===== src/rtl/fetch_pkg.sv =====
// Shared definitions for the instruction fetch stage: field widths, IR field
// positions and the fetch FSM state encoding.
package fetch_pkg;

  localparam int ADDR_W_DEF  = 12;
  localparam int DATA_W_DEF  = 16;
  localparam int OPC_W_DEF   = 4;
  localparam int TIMEOUT_DEF = 15;

  // IR layout: opcode in the top nibble, operand (jump target) below it
  localparam int OPC_MSB = DATA_W_DEF - 1;
  localparam int OPC_LSB = DATA_W_DEF - OPC_W_DEF;
  localparam int OPD_MSB = DATA_W_DEF - OPC_W_DEF - 1;
  localparam int OPD_LSB = 0;

  typedef logic [1:0] fetch_state_t;

  localparam fetch_state_t ST_IDLE = 2'd0;
  localparam fetch_state_t ST_REQ  = 2'd1;
  localparam fetch_state_t ST_HOLD = 2'd2;

endpackage


===== src/rtl/fetch_timeout_ctr.sv =====
// Memory-acknowledge watchdog: down-counter loaded on request start, with a
// terminal-count flag. Only instantiated when FETCH_TIMEOUT_EN is defined.
module fetch_timeout_ctr #(
  parameter int TIMEOUT = 15
) (
  input  logic clk,
  input  logic rst_n,
  input  logic load_i,
  input  logic dec_i,
  output logic tc_o
);

  localparam int CW = $clog2(TIMEOUT + 1);

  logic [CW-1:0] cnt_q, cnt_d;

  // Loading TIMEOUT-1 makes tc_o coincide with the TIMEOUT-th waiting cycle
  always_comb begin
    cnt_d = cnt_q;
    if (load_i) begin
      cnt_d = CW'(TIMEOUT - 1);
    end else if (dec_i && (cnt_q != '0)) begin
      cnt_d = cnt_q - 1'b1;
    end
  end

  always_ff @(posedge clk) begin
    if (!rst_n) begin
      cnt_q <= '0;
    end else begin
      cnt_q <= cnt_d;
    end
  end

  assign tc_o = (cnt_q == '0);

endmodule


===== src/rtl/fetch_unit.sv =====
// Instruction fetch stage: PC address -> memory read -> IR -> decoder.
// Optional ack watchdog and sticky fetch_err enabled by FETCH_TIMEOUT_EN.
//
//   state   | meaning
//   --------+--------------------------------------------------------
//   IDLE    | no fetch in flight; starts one when run (and no error)
//   REQ     | mem_rd held with stable mem_addr until mem_ack
//   HOLD    | IR valid, waiting for the decoder to take it
module fetch_unit
  import fetch_pkg::*;
#(
  parameter int ADDR_W = ADDR_W_DEF,
  parameter int DATA_W = DATA_W_DEF,
  parameter int OPC_W  = OPC_W_DEF
`ifdef FETCH_TIMEOUT_EN
  , parameter int TIMEOUT = TIMEOUT_DEF
`endif
) (
  input  logic              clk,
  input  logic              rst_n,
  input  logic              run,
  input  logic              flush,
  input  logic [ADDR_W-1:0] execadd,
  output logic [ADDR_W-1:0] mem_addr,
  output logic              mem_rd,
  input  logic              mem_ack,
  input  logic [DATA_W-1:0] mem_rdata,
  output logic [DATA_W-1:0] ir,
  output logic [OPC_W-1:0]  opcode,
  output logic [ADDR_W-1:0] operand,
  output logic              ir_valid,
  input  logic              ir_ready,
  output logic              incPC,
  output logic              fetch_err
);

  fetch_state_t      state_q, state_d;
  logic [ADDR_W-1:0] mem_addr_q, mem_addr_d;
  logic              mem_rd_q, mem_rd_d;
  logic [DATA_W-1:0] ir_q, ir_d;
  logic              ir_valid_q, ir_valid_d;
  logic              incpc_q, incpc_d;
  logic              tmo_hit;
  logic              fetch_block;

`ifdef FETCH_TIMEOUT_EN
  logic fetch_err_q;
  logic tmo_load, tmo_dec, tmo_tc;

  assign tmo_load = (state_q == ST_IDLE) && run && !flush && !fetch_err_q;
  assign tmo_dec  = (state_q == ST_REQ) && !mem_ack && !flush;
  assign tmo_hit  = (state_q == ST_REQ) && !mem_ack && tmo_tc;
  assign fetch_block = fetch_err_q;

  fetch_timeout_ctr #(.TIMEOUT(TIMEOUT)) u_timeout_ctr (
    .clk   (clk),
    .rst_n (rst_n),
    .load_i(tmo_load),
    .dec_i (tmo_dec),
    .tc_o  (tmo_tc)
  );

  // Sticky until flush or reset; flush wins over a simultaneous timeout
  always_ff @(posedge clk) begin
    if (!rst_n || flush) begin
      fetch_err_q <= 1'b0;
    end else if (tmo_hit) begin
      fetch_err_q <= 1'b1;
    end
  end

  assign fetch_err = fetch_err_q;
`else
  assign tmo_hit     = 1'b0;
  assign fetch_block = 1'b0;
  assign fetch_err   = 1'b0;
`endif

  always_comb begin
    state_d    = state_q;
    mem_addr_d = mem_addr_q;
    mem_rd_d   = mem_rd_q;
    ir_d       = ir_q;
    ir_valid_d = ir_valid_q;
    incpc_d    = 1'b0;
    if (flush) begin
      state_d    = ST_IDLE;
      mem_rd_d   = 1'b0;
      ir_valid_d = 1'b0;
    end else begin
      case (state_q)
        ST_IDLE: begin
          if (run && !fetch_block) begin
            state_d    = ST_REQ;
            mem_addr_d = execadd;
            mem_rd_d   = 1'b1;
          end
        end
        ST_REQ: begin
          if (mem_ack) begin
            state_d    = ST_HOLD;
            ir_d       = mem_rdata;
            ir_valid_d = 1'b1;
            incpc_d    = 1'b1;
            mem_rd_d   = 1'b0;
          end else if (tmo_hit) begin
            state_d  = ST_IDLE;
            mem_rd_d = 1'b0;
          end
        end
        ST_HOLD: begin
          if (ir_ready) begin
            state_d    = ST_IDLE;
            ir_valid_d = 1'b0;
          end
        end
        default: begin
          state_d    = ST_IDLE;
          mem_rd_d   = 1'b0;
          ir_valid_d = 1'b0;
        end
      endcase
    end
  end

  always_ff @(posedge clk) begin
    if (!rst_n) begin
      state_q    <= ST_IDLE;
      mem_addr_q <= '0;
      mem_rd_q   <= 1'b0;
      ir_q       <= '0;
      ir_valid_q <= 1'b0;
      incpc_q    <= 1'b0;
    end else begin
      state_q    <= state_d;
      mem_addr_q <= mem_addr_d;
      mem_rd_q   <= mem_rd_d;
      ir_q       <= ir_d;
      ir_valid_q <= ir_valid_d;
      incpc_q    <= incpc_d;
    end
  end

  assign mem_addr = mem_addr_q;
  assign mem_rd   = mem_rd_q;
  assign ir       = ir_q;
  assign ir_valid = ir_valid_q;
  assign incPC    = incpc_q;
  assign opcode   = ir_q[DATA_W-1 -: OPC_W];
  assign operand  = ir_q[ADDR_W-1:0];

endmodule


===== config.mk =====
export PLATFORM = ihp-sg13g2
export DESIGN_NAME = fetch_unit
export DESIGN_NICKNAME = d
export VERILOG_FILES = /design/src/rtl/fetch_pkg.sv /design/src/rtl/fetch_timeout_ctr.sv /design/src/rtl/fetch_unit.sv
export SDC_FILE = /design/constraint.sdc
export NUM_CORES = 1
export LEC_CHECK = 0
export ABC_AREA = 1
export BUFFER_PORTS_ARGS = -buffer_cell sg13g2_buf_2
export CORE_MARGIN = 20
export CORE_UTILIZATION = 32
export CTS_CLUSTER_DIAMETER = 80
export DETAILED_ROUTE_END_ITERATION = 8
export MAX_ROUTING_LAYER = Metal4
export REMOVE_ABC_BUFFERS = 1
export SYNTH_ARGS = -nofsm -noshare
export SYNTH_HDL_FRONTEND = slang
export SYNTH_SLANG_ARGS = --single-unit

===== constraint.sdc =====
create_clock -name clk -period 1.51 [get_ports clk]
set_input_delay 0 -clock clk [delete_from_list [all_inputs] [get_ports clk]]
set_output_delay 0 -clock clk [all_outputs]
set_load 0.05 [all_outputs]

[Yosys cells after proc, flatten, opt, wreduce, memory -nomap -nowiden]
Index checks and enable logic that the tools add are counted.
Storage, ports and cells
  register bits after elaboration: 33
  bits in latches: 0
  RAM bits: 0
  ROM bits: 0
  word-level logic and storage cells: 35
  memories kept: 0
Cells by class
  $add $sub $neg: 0
  multiply operators: 0
  div/mod/pow operators: 0
  magnitude comparators: 0
  eq/ne operators: 5
  shift operators: 0
  multiplexer cells: 11
  bitwise operators: 5
  reductions and logical operators: 8
Operators with widths (count)
  $reduce_and A3 Y1: 5
  $mux W2: 3
  $ne A2 B2 Y1 const B: 3
  $pmux W1 S3: 2
  $pmux W2 S3: 1
  $mux W1: 5
  $not A1 Y1: 5
  $reduce_or A3 Y1: 1
  $eq A2 B1 Y1 const B: 1
  $eq A2 B2 Y1 const B: 1
  $logic_not A2 Y1: 1
  $reduce_or A2 Y1: 1

[Longest topological paths before layout]
Gate-level depths: netlist (run 1).
  depth in word-level cells: 3
  depth in mapped cells: 6
  depth with buffers taken out: 5

[Worst setup path before layout (run 1)]
No wires, ideal clock.
  kind: flip-flop to flip-flop
  from: register state_q[0]
  to: register ir_q[0], in the netlist ir[0]
  arrival time: 0.671 ns
  data required time: 1.390 ns
  slack: 0.718 ns
  stages on the path, launching flop included: 7
  path buffers: 1
  path through: dfrbpq_1 -> inv_4 -> nor2_2 -> buf_8 -> nand3_1 -> nand2_1 -> nor2_1
Between the ends
  word-level cells in the longest chain between the ends: 2
RTL lines
  start, declared: RTL line fetch_unit.sv:37  | fetch_state_t state_q, state_d;
  start signal, assigned: RTL line fetch_unit.sv:135  | state_q <= state_d;
  $eq A2 B1 Y1: RTL line fetch_unit.sv:91  | case (state_q)
  $reduce_and A3 Y1 (no line)
  end signal, assigned: RTL line fetch_unit.sv:138  | ir_q <= ir_d;
  end, declared: RTL line fetch_unit.sv:40  | logic [DATA_W-1:0] ir_q, ir_d;
No other way between the ends.
A chain may end at the register's enable or synchronous reset.

[Worst setup path after layout (run 1)]
  from: input rst_n
  to: register state_q[1]
Between the ends
  word-level cells in the longest chain between the ends: 2
RTL lines
  start, declared: RTL line fetch_unit.sv:20  | input logic rst_n,
  $not A1 Y1 (no line)
  $reduce_or A2 Y1 (no line)
No other way between the ends.

==> impl_metrics.yaml, run 1 <==
outcome:
  status: "completed"
drt:
  via_per_inst: 4.51
  drc: 0
  drtIter0Drc: 62
  drt_pre_antenna_iters: 4
  antenna_left: 0
  wl_mm: 7.15
  routedWlPerCell_um: 20.5
  vias: 1575
power:
  vdd_drop_max_v: 0.00290
  sw_frac_of_total_pct: 20.7
  p_sw_uw: 399
  pwr-share-seq_pct: 63.9
  clock_power_share_pct: 23.7
  p_leak_uw: 0.339
  combPwrFrac_pct: 12.4
  intPower_uw: 1530
  p_total_uw: 1930
  powerDensity_mw_per_mm2: 457
clock_tree:
  cts_max_path_buffers: 2
  cts_resized: 0
  numCtsBuffers: 9
  cts_tree: "built"
  clk_latency_ns: 0.23
  cts_num_sinks: 33
  ctsHtreeMaxLevel: 3
  root_buffer: "buf_4"
  cts.clk_slew.worst_paths_ns: 0.04
cells_and_area:
  final_nets: 378
  area_delta_synth_final_pct: 30.8
  n_antenna_cell: 0
  layout-drive-gt1-share_pct: 28.7
  fin_util_pct: 44.6
synth:
  synth-simple-area-share_pct: 27.9
  muxShareOfSynthArea_pct: 0
  synth_cell_types: 21
  syn_avg_cell_area_um2: 14.1
  syn-cell-area_mm2: 0.00323
  synth_comb_area_leader: "simple AND/OR/NAND/NOR gates"
  ys_seq_area_share_pct: 50.0
  yosysWarnings: 1
  netlist_instances: 230
  ys_seq_elements: 33
  synth_compound_area_share_pct: 6.06
  synth_xor_xnor_area_share_pct: 0
critical_path:
  start_kind: "input pin"
  critical_path.cell_chain: "dlygate4sd3_1, buf_2, buf_1, nand2b_1, a21oi_1, dlygate4sd3_1"
  cpPeakStageDelay_ns: 0.38
  worstPathMaxFanout: 7
  required_ns: 1.62
  critPathSlowestCell: "dlygate4sd3_1"
  critPathLaunch: "rst_n"
  rr_startpoint: "state_q[0]$_SDFFE_PP0P_"
  crit_family: "buffers and inverters"
  reg2reg_slack_ns: 0.45
  rr_worst_depth: 5
  critPathArrivalTime_ns: 1.24
  endpoint: "state_q[1]$_SDFFE_PP0P_"
  end_kind: "flip-flop"
  r2r_end: "state_q[1]$_SDFFE_PP0P_"
  crit_top_cell: "dlygate4sd3_1"
  worst-path-buf-inv: 4
  path_depth: 6
  setup.worst_path.class: "in2reg"
die:
  num_tap_cells: 0
  die_h_um: 141
  io_pins: 82
  row_count: 25
  initial_core_util_pct: 34.1
  core_area_mm2: 0.00948
  dieArea_mm2: 0.0197
  fp.dieW_um: 141
flow_run:
  cap_violations: 0
placement:
  port-buffer-count: 80
  hpwl_mm: 5.89
  gp_routability_congestion: 0.705
  pre_cts_ws_ns: 0.471
global_routing:
  grt_max_degree: 9
  first_global_vias: 1682
  grt-ovfl-total: 0
  grt_pass1_wl_mm: 10.7
  antenna_found_initial: 0
  grt_util_all_layers_pct: 7.05
worst_hold_path:
  hp-class: "in2reg"
timing:
  max_slew_margin_pct: 93.2
  clock_skew_ns: 0.00420
  fin_tns_setup_ns: 0
  holdWs_ns: 0.0305
  hold_viol_final: 0
  period_needed_ns: 1.13
  slew_viol_final: 0
  rsz0062_at_grt: "no"
  fmax_mhz: 884
  finalWorstSetupSlack_ns: 0.379
  worstMarginPinSlew_ns: 0.171
  period_share_pct: 74.9
  drv_fanout: 0
  setup_viol: 0
-- area by class of cell --
class                           instances  area, µm²
Fill cell                             630       5250
Sequential cell                        33       1620
Multi-Input combinational cell        133       1100
Timing Repair Buffer                  100        911
Tie cell                               34        247
Inverter                               33        187
Clock buffer                            9        131
Clock inverter                          7       38.1
-- synth_stat cells --
cell type,n,area (µm²)
inv_4,1,10.9
a21oi_2,1,14.5
nor3_2,1,16.3
tiehi,1,7.26
nand2_1,33,240
nor2_2,4,43.5
dfrbpq_1,33,1620
buf_2,2,18.1
nand3_1,29,263
buf_1,19,138
tielo,1,7.26
nand3b_1,1,12.7
nor2b_1,1,9.07
nand2b_1,1,9.07
buf_8,5,118
inv_2,1,7.26
a21oi_1,20,181
nor2_1,41,298
buf_4,3,43.5
inv_1,31,169
nand2_2,1,10.9
-- power groups by stage --
| stage | logic [µW] | clock network, µW | registers (µW) |
|---|---|---|---|
| 6_report | 240 | 459 | 1230 |
| 5_1_grt | 262 | 522 | 1240 |
| 4_1_cts | 241 | 480 | 1230 |
| 3_5_place_dp | 235 | 0 | 1250 |
| 3_3_place_gp | 233 | 0 | 1250 |
| 2_1_floorplan | 74.8 | 0 | 1310 |
-- cells in the final DEF (no fill, tap or decap), drive strengths merged --
master and instances:
nand2 34, nor3 1, nand2b 1, dlygate4sd3 4
tiehi 33, nand3b 1, nor2b 1, nor2 45
dfrbpq 33, nand3 29, inv 40, a21oi 21
tielo 1, buf 105
-- flip-flops by register name, summed over array words and instances, names as in the netlist --
| signal | count |
|---|---|
| incPC | 1 |
| mem_addr | 12 |
| ir_valid | 1 |
| state_q | 2 |
| ir | 16 |
| mem_rd | 1 |
-- per-stage QoR --
stage	cell area, µm²	std cells
2_1_floorplan	3150	233
3_3_place_gp	3990	329
3_5_place_dp	3990	329
4_1_cts	4230	349
5_1_grt	4230	349
6_report	4230	349
-- repair_timing --
item                                   4_1_cts  5_1_grt
setup buffers                                0        0
setup endpoints to repair                    0        0
endpoints found under the hold margin        5        0
hold buffers                                 4        0
-- how the worst min path moves through the flow --
stage | start | to | slack (ns) | cells past startpoint
6_report | mem_rdata[12] | ir[12]$_SDFFE_PN0P_ | 0.03 | 5
4_1_cts | mem_rdata[4] | ir[4]$_SDFFE_PN0P_ | 0.02 | 5
5_1_grt | mem_rdata[4] | ir[4]$_SDFFE_PN0P_ | 0.02 | 5
3_3_place_gp | rst_n | ir[13]$_SDFFE_PN0P_ | 0.21 | 3
3_5_place_dp | mem_ack | state_q[1]$_SDFFE_PP0P_ | 0.22 | 3
2_1_floorplan | rst_n | ir[0]$_SDFFE_PN0P_ | 0.09 | 2
-- worst min-delay path, stage by stage --
cell	delay, ns
buf_2	0.06
inv_1	0.03
nand3_1	0.07
nand2_1	0.04
nor2_1	0.03
-- layer usage --
metal / GRT usage (%) / vias to the layer above / wire length [µm]
Metal4: 0 / 0 / 55
Metal2: 11.1 / 648 / 3350
Metal5: - / - / 0
Metal3: 9.35 / 11 / 3740
Metal1: - / 916 / -
-- cells by family (layout without fill, tap and decap cells) --
| family | Yosys count | in the layout |
|---|---|---|
| and+or+nand+nor | 112 | 112 |
| other | 2 | 34 |
| DFF | 33 | 33 |
| AOI/OAI and AO/OA | 21 | 21 |
| buffers and inverters | 62 | 149 |
(Power assumes the default switching activity.)
==> run 2: changes to the inputs <==
Clock period 1.51 ns to 0.95 ns, I/O delays scaled along.
==> run 2 against run 1 <==
Combinational power is 65% higher. Non-clock buffer count is 5 higher. Core utilization is 0.71 points higher. Hold slack better by 0.0014 ns. Clock power is 58% higher. Wire length is 0.22% lower. Global-route usage is 0.13 points lower. Clock skew is 0.0016 ns higher. First-iteration DRC count is 60% higher. Register-to-register slack worse by 0.36 ns. Largest power group unchanged.
==> impl_metrics.yaml, run 2 (same netlist as run 1, synthesis figures left out) <==
die:
  num_tap_cells: 0
  dieArea_mm2: 0.0197
  initial_core_util_pct: 34.1
  die_h_um: 141
  fp.dieW_um: 141
  core_area_mm2: 0.00948
  row_count: 25
  io_pins: 82
cells_and_area:
  layout-drive-gt1-share_pct: 30.5
  largest_reg_flops: 16
  fin_util_pct: 45.3
  final_nets: 383
  mostFrequentLayoutCells: "buf_2 (88), nor2_1 (40), inv_1 (38)"
  nFillCells: 632
  n_antenna_cell: 0
  mostFrequentLayoutCell: "buf_2"
  area_delta_synth_final_pct: 32.8
critical_path:
  critPathArrivalTime_ns: 0.99
  worst-path-buf-inv: 4
  path_depth: 8
  cpPeakStageDelay_ns: 0.35
  required_ns: 1.06
  crit_family: "buffers and inverters"
  critPathSlowestCell: "dlygate4sd3_1"
  crit_top_cell: "buf_2"
  setup.worst_path.class: "in2reg"
  rr_worst_depth: 6
  critical_path.cell_chain: "dlygate4sd3_1, buf_2, inv_2, nor2_2, buf_2, nand3_1, nand2_1, nor2_1"
  worstPathMaxFanout: 8
  start_kind: "input pin"
  end_kind: "flip-flop"
drt:
  antenna_left: 0
  drtIter0Drc: 99
  drt_pre_antenna_iters: 4
  wl_mm: 7.13
  routedWlPerCell_um: 20.1
  drc: 0
  vias: 1577
  via_per_inst: 4.45
clock_tree:
  cts_max_path_buffers: 2
  cts_tree: "built"
  cts_num_sinks: 33
  numCtsBuffers: 9
  root_buffer: "buf_4"
  cts.clk_slew.worst_paths_ns: 0.04
  clk_latency_ns: 0.22
  ctsHtreeMaxLevel: 3
timing:
  clock_skew_ns: 0.00578
  fmax_mhz: 1130
  setup_viol: 0
  hold_viol_final: 0
  slew_viol_final: 0
  period_needed_ns: 0.881
  max_slew_margin_pct: 93.0
  finalWorstSetupSlack_ns: 0.0688
  rsz0062_at_grt: "no"
  fin_tns_setup_ns: 0
  drv_fanout: 0
  period_share_pct: 92.8
  worstMarginPinSlew_ns: 0.176
power:
  intPower_uw: 2450
  p_sw_uw: 631
  p_leak_uw: 0.334
  powerDensity_mw_per_mm2: 717
  vdd_drop_max_v: 0.00877
  sw_frac_of_total_pct: 20.5
  pwr-share-seq_pct: 63.7
  clock_power_share_pct: 23.5
  combPwrFrac_pct: 12.8
placement:
  gp_routability_congestion: 0.718
  hpwl_mm: 5.83
  pre_cts_ws_ns: 0.0222
  port-buffer-count: 80
worst_hold_path:
  whs_path_depth: 5
  hp-class: "in2reg"
outcome:
  status: "completed"
global_routing:
  grt_pass1_wl_mm: 10.6
  grt-ovfl-total: 0
  antenna_found_initial: 0
  grt_max_degree: 9
  first_global_vias: 1721
  grt_util_all_layers_pct: 6.93
flow_run:
  cap_violations: 0
## run 2: worst min-delay path, cell delays in order
cell and delay [ns]:
buf_2 0.06, inv_1 0.03, nand3_1 0.07, nand2_1 0.04, nor2_1 0.03
## run 2: final timing paths
kind / startpoint / slack [ns] / to
hold / removal: mem_rdata[9] / 0.03 / ir[9]$_SDFFE_PN0P_
setup / recovery: mem_ack / 0.07 / ir[12]$_SDFFE_PN0P_
hold reg to reg: ir[10]$_SDFFE_PN0P_ / 0.30 / ir[10]$_SDFFE_PN0P_
setup reg to reg: state_q[0]$_SDFFE_PP0P_ / 0.09 / ir[12]$_SDFFE_PN0P_
## run 2: power groups by stage
stage / registers (µW) / clock network, µW / logic [µW]
floorplan: 2090 / 0 / 119
global placement: 1990 / 0 / 378
detailed placement: 1990 / 0 / 383
CTS: 1960 / 760 / 394
global route: 1960 / 827 / 431
finish: 1960 / 723 / 395
## run 2: metal layers
layer   share of wire [%]  wire length [µm]  GRT usage, %
Metal3                 50              3590          8.79
Metal5                  0                 0             -
Metal4               0.81                58             0
Metal2                 49              3480          11.4
## run 2: repair_timing
item / 4_1_cts / 5_1_grt
endpoints found under the setup margin: 0 / 14
endpoints found under the hold margin: 3 / 0
setup buffers: 0 / 1
gates resized for setup: 0 / 5
hold buffers: 4 / 0
## run 2: metrics by stage
stage,power [µW],cell area [µm²],hold WS (ns),std cells
finish,3080,4290,0.0319,354
global route,3220,4290,0.0189,354
CTS,3120,4280,0.0199,353
detailed placement,2370,4040,0.220,333
global placement,2360,4040,0.218,333
floorplan,2210,3150,0.0859,233
## run 2: layout make-up
cell class | count | area, µm² | area share [%]
tie cells | 34 | 247 | 5.75
multi-input cells | 133 | 1100 | 25.6
clock inverters | 7 | 38.1 | 0.887
repair buffers | 105 | 974 | 22.7
clock buffers | 9 | 131 | 3.04
inverters | 33 | 187 | 4.35
flip-flops and latches | 33 | 1620 | 37.6
==> run 3: changes to the inputs <==
Settings changed: ABC_AREA 1 to default.
==> run 3 against run 2 <==
Setup slack better by 0.017 ns. First-iteration DRC count is 47% lower. Highest routed layer unchanged. Largest cell class unchanged. Global-route usage increased by 0.71 points. Critical path depth fell by 5. Clock-buffer cell count unchanged. Fmax rose by 2.0%. Design area decreased by 0.34%. Hold slack improved by 0.0012 ns.
==> impl_metrics.yaml, run 3 <==
outcome:
  status: "completed"
clock_tree:
  cts_tree: "built"
  clk_latency_ns: 0.22
  root_buffer: "buf_4"
  numCtsBuffers: 9
  cts.clk_slew.worst_paths_ns: 0.04
  cts_num_sinks: 33
  cts_max_path_buffers: 2
  ctsHtreeMaxLevel: 3
drt:
  via_per_inst: 4.84
  drtIter0Drc: 52
  antenna_left: 0
  drc: 0
  vias: 1467
  drt_pre_antenna_iters: 4
  dr_wl_metal3_mm: 2.58
  wl_metal2_mm: 4.42
  wl_mm: 7.05
  metal4WireLength_um: 44
  routedWlPerCell_um: 23.3
global_routing:
  grt-ovfl-total: 0
  grt_max_degree: 9
  first_global_vias: 1605
  grt_pass1_wl_mm: 10.7
  grt_util_all_layers_pct: 7.64
  antenna_found_initial: 0
die:
  core_area_mm2: 0.00871
  row_count: 24
  die_h_um: 136
  dieArea_mm2: 0.0186
  num_tap_cells: 0
  fp.dieW_um: 136
  io_pins: 82
  initial_core_util_pct: 34.2
power:
  powerDensity_mw_per_mm2: 704
  vdd_drop_max_v: 0.00655
  p_leak_uw: 0.300
  p_total_uw: 3010
critical_path:
  setup.worst_path.class: "reg2reg"
  rr_worst_depth: 3
  reg2reg_slack_ns: 0.09
  end_kind: "flip-flop"
  critPathSlowestCell: "dfrbpq_1"
  start_kind: "flip-flop"
  critical_path.cell_chain: "nor4_2, buf_2, mux2_2"
  cpPeakStageDelay_ns: 0.21
  required_ns: 1.05
  worstPathMaxFanout: 6
  critPathArrivalTime_ns: 0.97
cells_and_area:
  multi_input_comb_area_mm2: 0.00107
  layout-drive-gt1-share_pct: 33.7
  nFillCells: 529
  largest_reg_flops: 16
  mostFrequentLayoutCells: "buf_2 (85), dfrbpq_1 (33), tiehi (33), and2_1 (24)"
  final_nets: 332
  final_cell_area_mm2: 0.00428
  n_antenna_cell: 0
  area_delta_synth_final_pct: 43.8
  seqCellArea_mm2: 0.00162
  mostFrequentLayoutCell: "buf_2"
  fin_cells: 303
synth:
  synth_cell_types: 26
  yosysTopAreaCell: "dfrbpq_1"
  synth_top_area_share_pct: 54.3
  synth_most_common_cell: "dfrbpq_1"
  ys_top_cells_by_count: "dfrbpq_1 (33), and2_1 (25), buf_1 (20)"
  syn-cell-area_mm2: 0.00298
  ys.flop_type: "dfrbpq_1"
  ys_seq_elements: 33
  netlist_instances: 168
  syn_avg_cell_area_um2: 17.7
  yosysWarnings: 1
  ys_seq_area_share_pct: 54.3
  synthTopCellsByArea: "dfrbpq_1 (54%), and2_1 (7.6%), mux2_1 (6.1%)"
timing:
  holdWs_ns: 0.0331
  slew_viol_final: 0
  hold_viol_final: 0
  setup_viol: 0
  drv_fanout: 0
  max_slew_margin_pct: 93.5
  rsz0062_at_grt: "no"
  worstMarginPinSlew_ns: 0.162
  period_needed_ns: 0.864
  fmax_mhz: 1160
  clock_skew_ns: 0.00360
  period_share_pct: 91.0
placement:
  port-buffer-count: 80
  hpwl_mm: 5.55
  gp_routability_congestion: 0.581
  dp_cells: 270
  dpl_cell_area_mm2: 0.00383
worst_hold_path:
  hp-class: "in2reg"
  whs_path_depth: 3
flow_run:
  cap_violations: 0
[run 3: cell types whose count changed after synthesis, sizes merged, moves of 2 or more]
cell,previous run,this run
a21oi,21,16
and2,0,25
inv,33,2
mux2,0,13
nand2,34,1
nand3,29,16
nor2,45,5
nor4,0,2
o21ai,0,17
or2,0,2
[run 3: where the power goes]
part,switching (µW),internal [µW]
combinational,191,156
clock,357,369
sequential,13.4,1930
[run 3: cells by family (layout without fill, tap and decap cells)]
group | after synthesis | in the layout | share of synthesized area, %
buffers and inverters | 31 | 134 | 9.32
AND/OR/NAND/NOR | 53 | 53 | 16.5
flip-flops | 33 | 33 | 54.3
AO/OA/AOI/OAI | 36 | 36 | 11.3
multiplexers | 13 | 13 | 8.10
other | 2 | 34 | 0.488
[run 3: path summary, 6_finish.rpt]
kind                                 from                         to
hold reg to reg       mem_rd$_SDFFE_PP0P_        mem_rd$_SDFFE_PP0P_
setup reg to reg  state_q[1]$_SDFFE_PP0P_  mem_addr[10]$_SDFFE_PN0P_
setup / recovery  state_q[1]$_SDFFE_PP0P_  mem_addr[10]$_SDFFE_PN0P_
hold / removal                 execadd[7]   mem_addr[7]$_SDFFE_PN0P_
[run 3: repair_timing]
action                                  CTS  global route
endpoints found under the setup margin    0             7
resized for setup                         0             2
hold buffers                             17             0
hold endpoints to repair                 18             0
setup buffers                             0             0
[run 3: routing by layer]
metal / global-route usage, % / vias up / share of wire (%)
Metal5: - / - / 0
Metal4: 0 / 0 / 0.62
Metal3: 7.38 / 10 / 37
Metal2: 15.6 / 648 / 63
Metal1: - / 809 / -
[run 3: through the flow]
step / worst slack (ns) / setup TNS, ns / utilization, %
2_1_floorplan: -0.171 / -1.82 / -
3_3_place_gp: 0.0523 / 0 / 44.0
3_5_place_dp: 0.0319 / 0 / 44.0
4_1_cts: 0.00645 / 0 / 49.1
5_1_grt: 0.0117 / 0 / 49.1
6_report: 0.0858 / 0 / 49.1
[run 3: cell type report]
| class | instances | area share, % |
|---|---|---|
| tie | 34 | 5.77 |
| clock inverter | 7 | 0.890 |
| timing repair buffer | 116 | 27.3 |
| clock buffer | 9 | 3.05 |
| sequential | 33 | 37.8 |
| inverter | 2 | 0.254 |
| multi-input combinational | 102 | 25.0 |
[run 3: critical path: cells and delay by family (launching register included)]
| family | cells | cell delay [ns] |
|---|---|---|
| buffers and inverters | 1 | 0.17 |
| DFF | 1 | 0.21 |
| muxes | 1 | 0.19 |
| and+or+nand+nor | 1 | 0.18 |
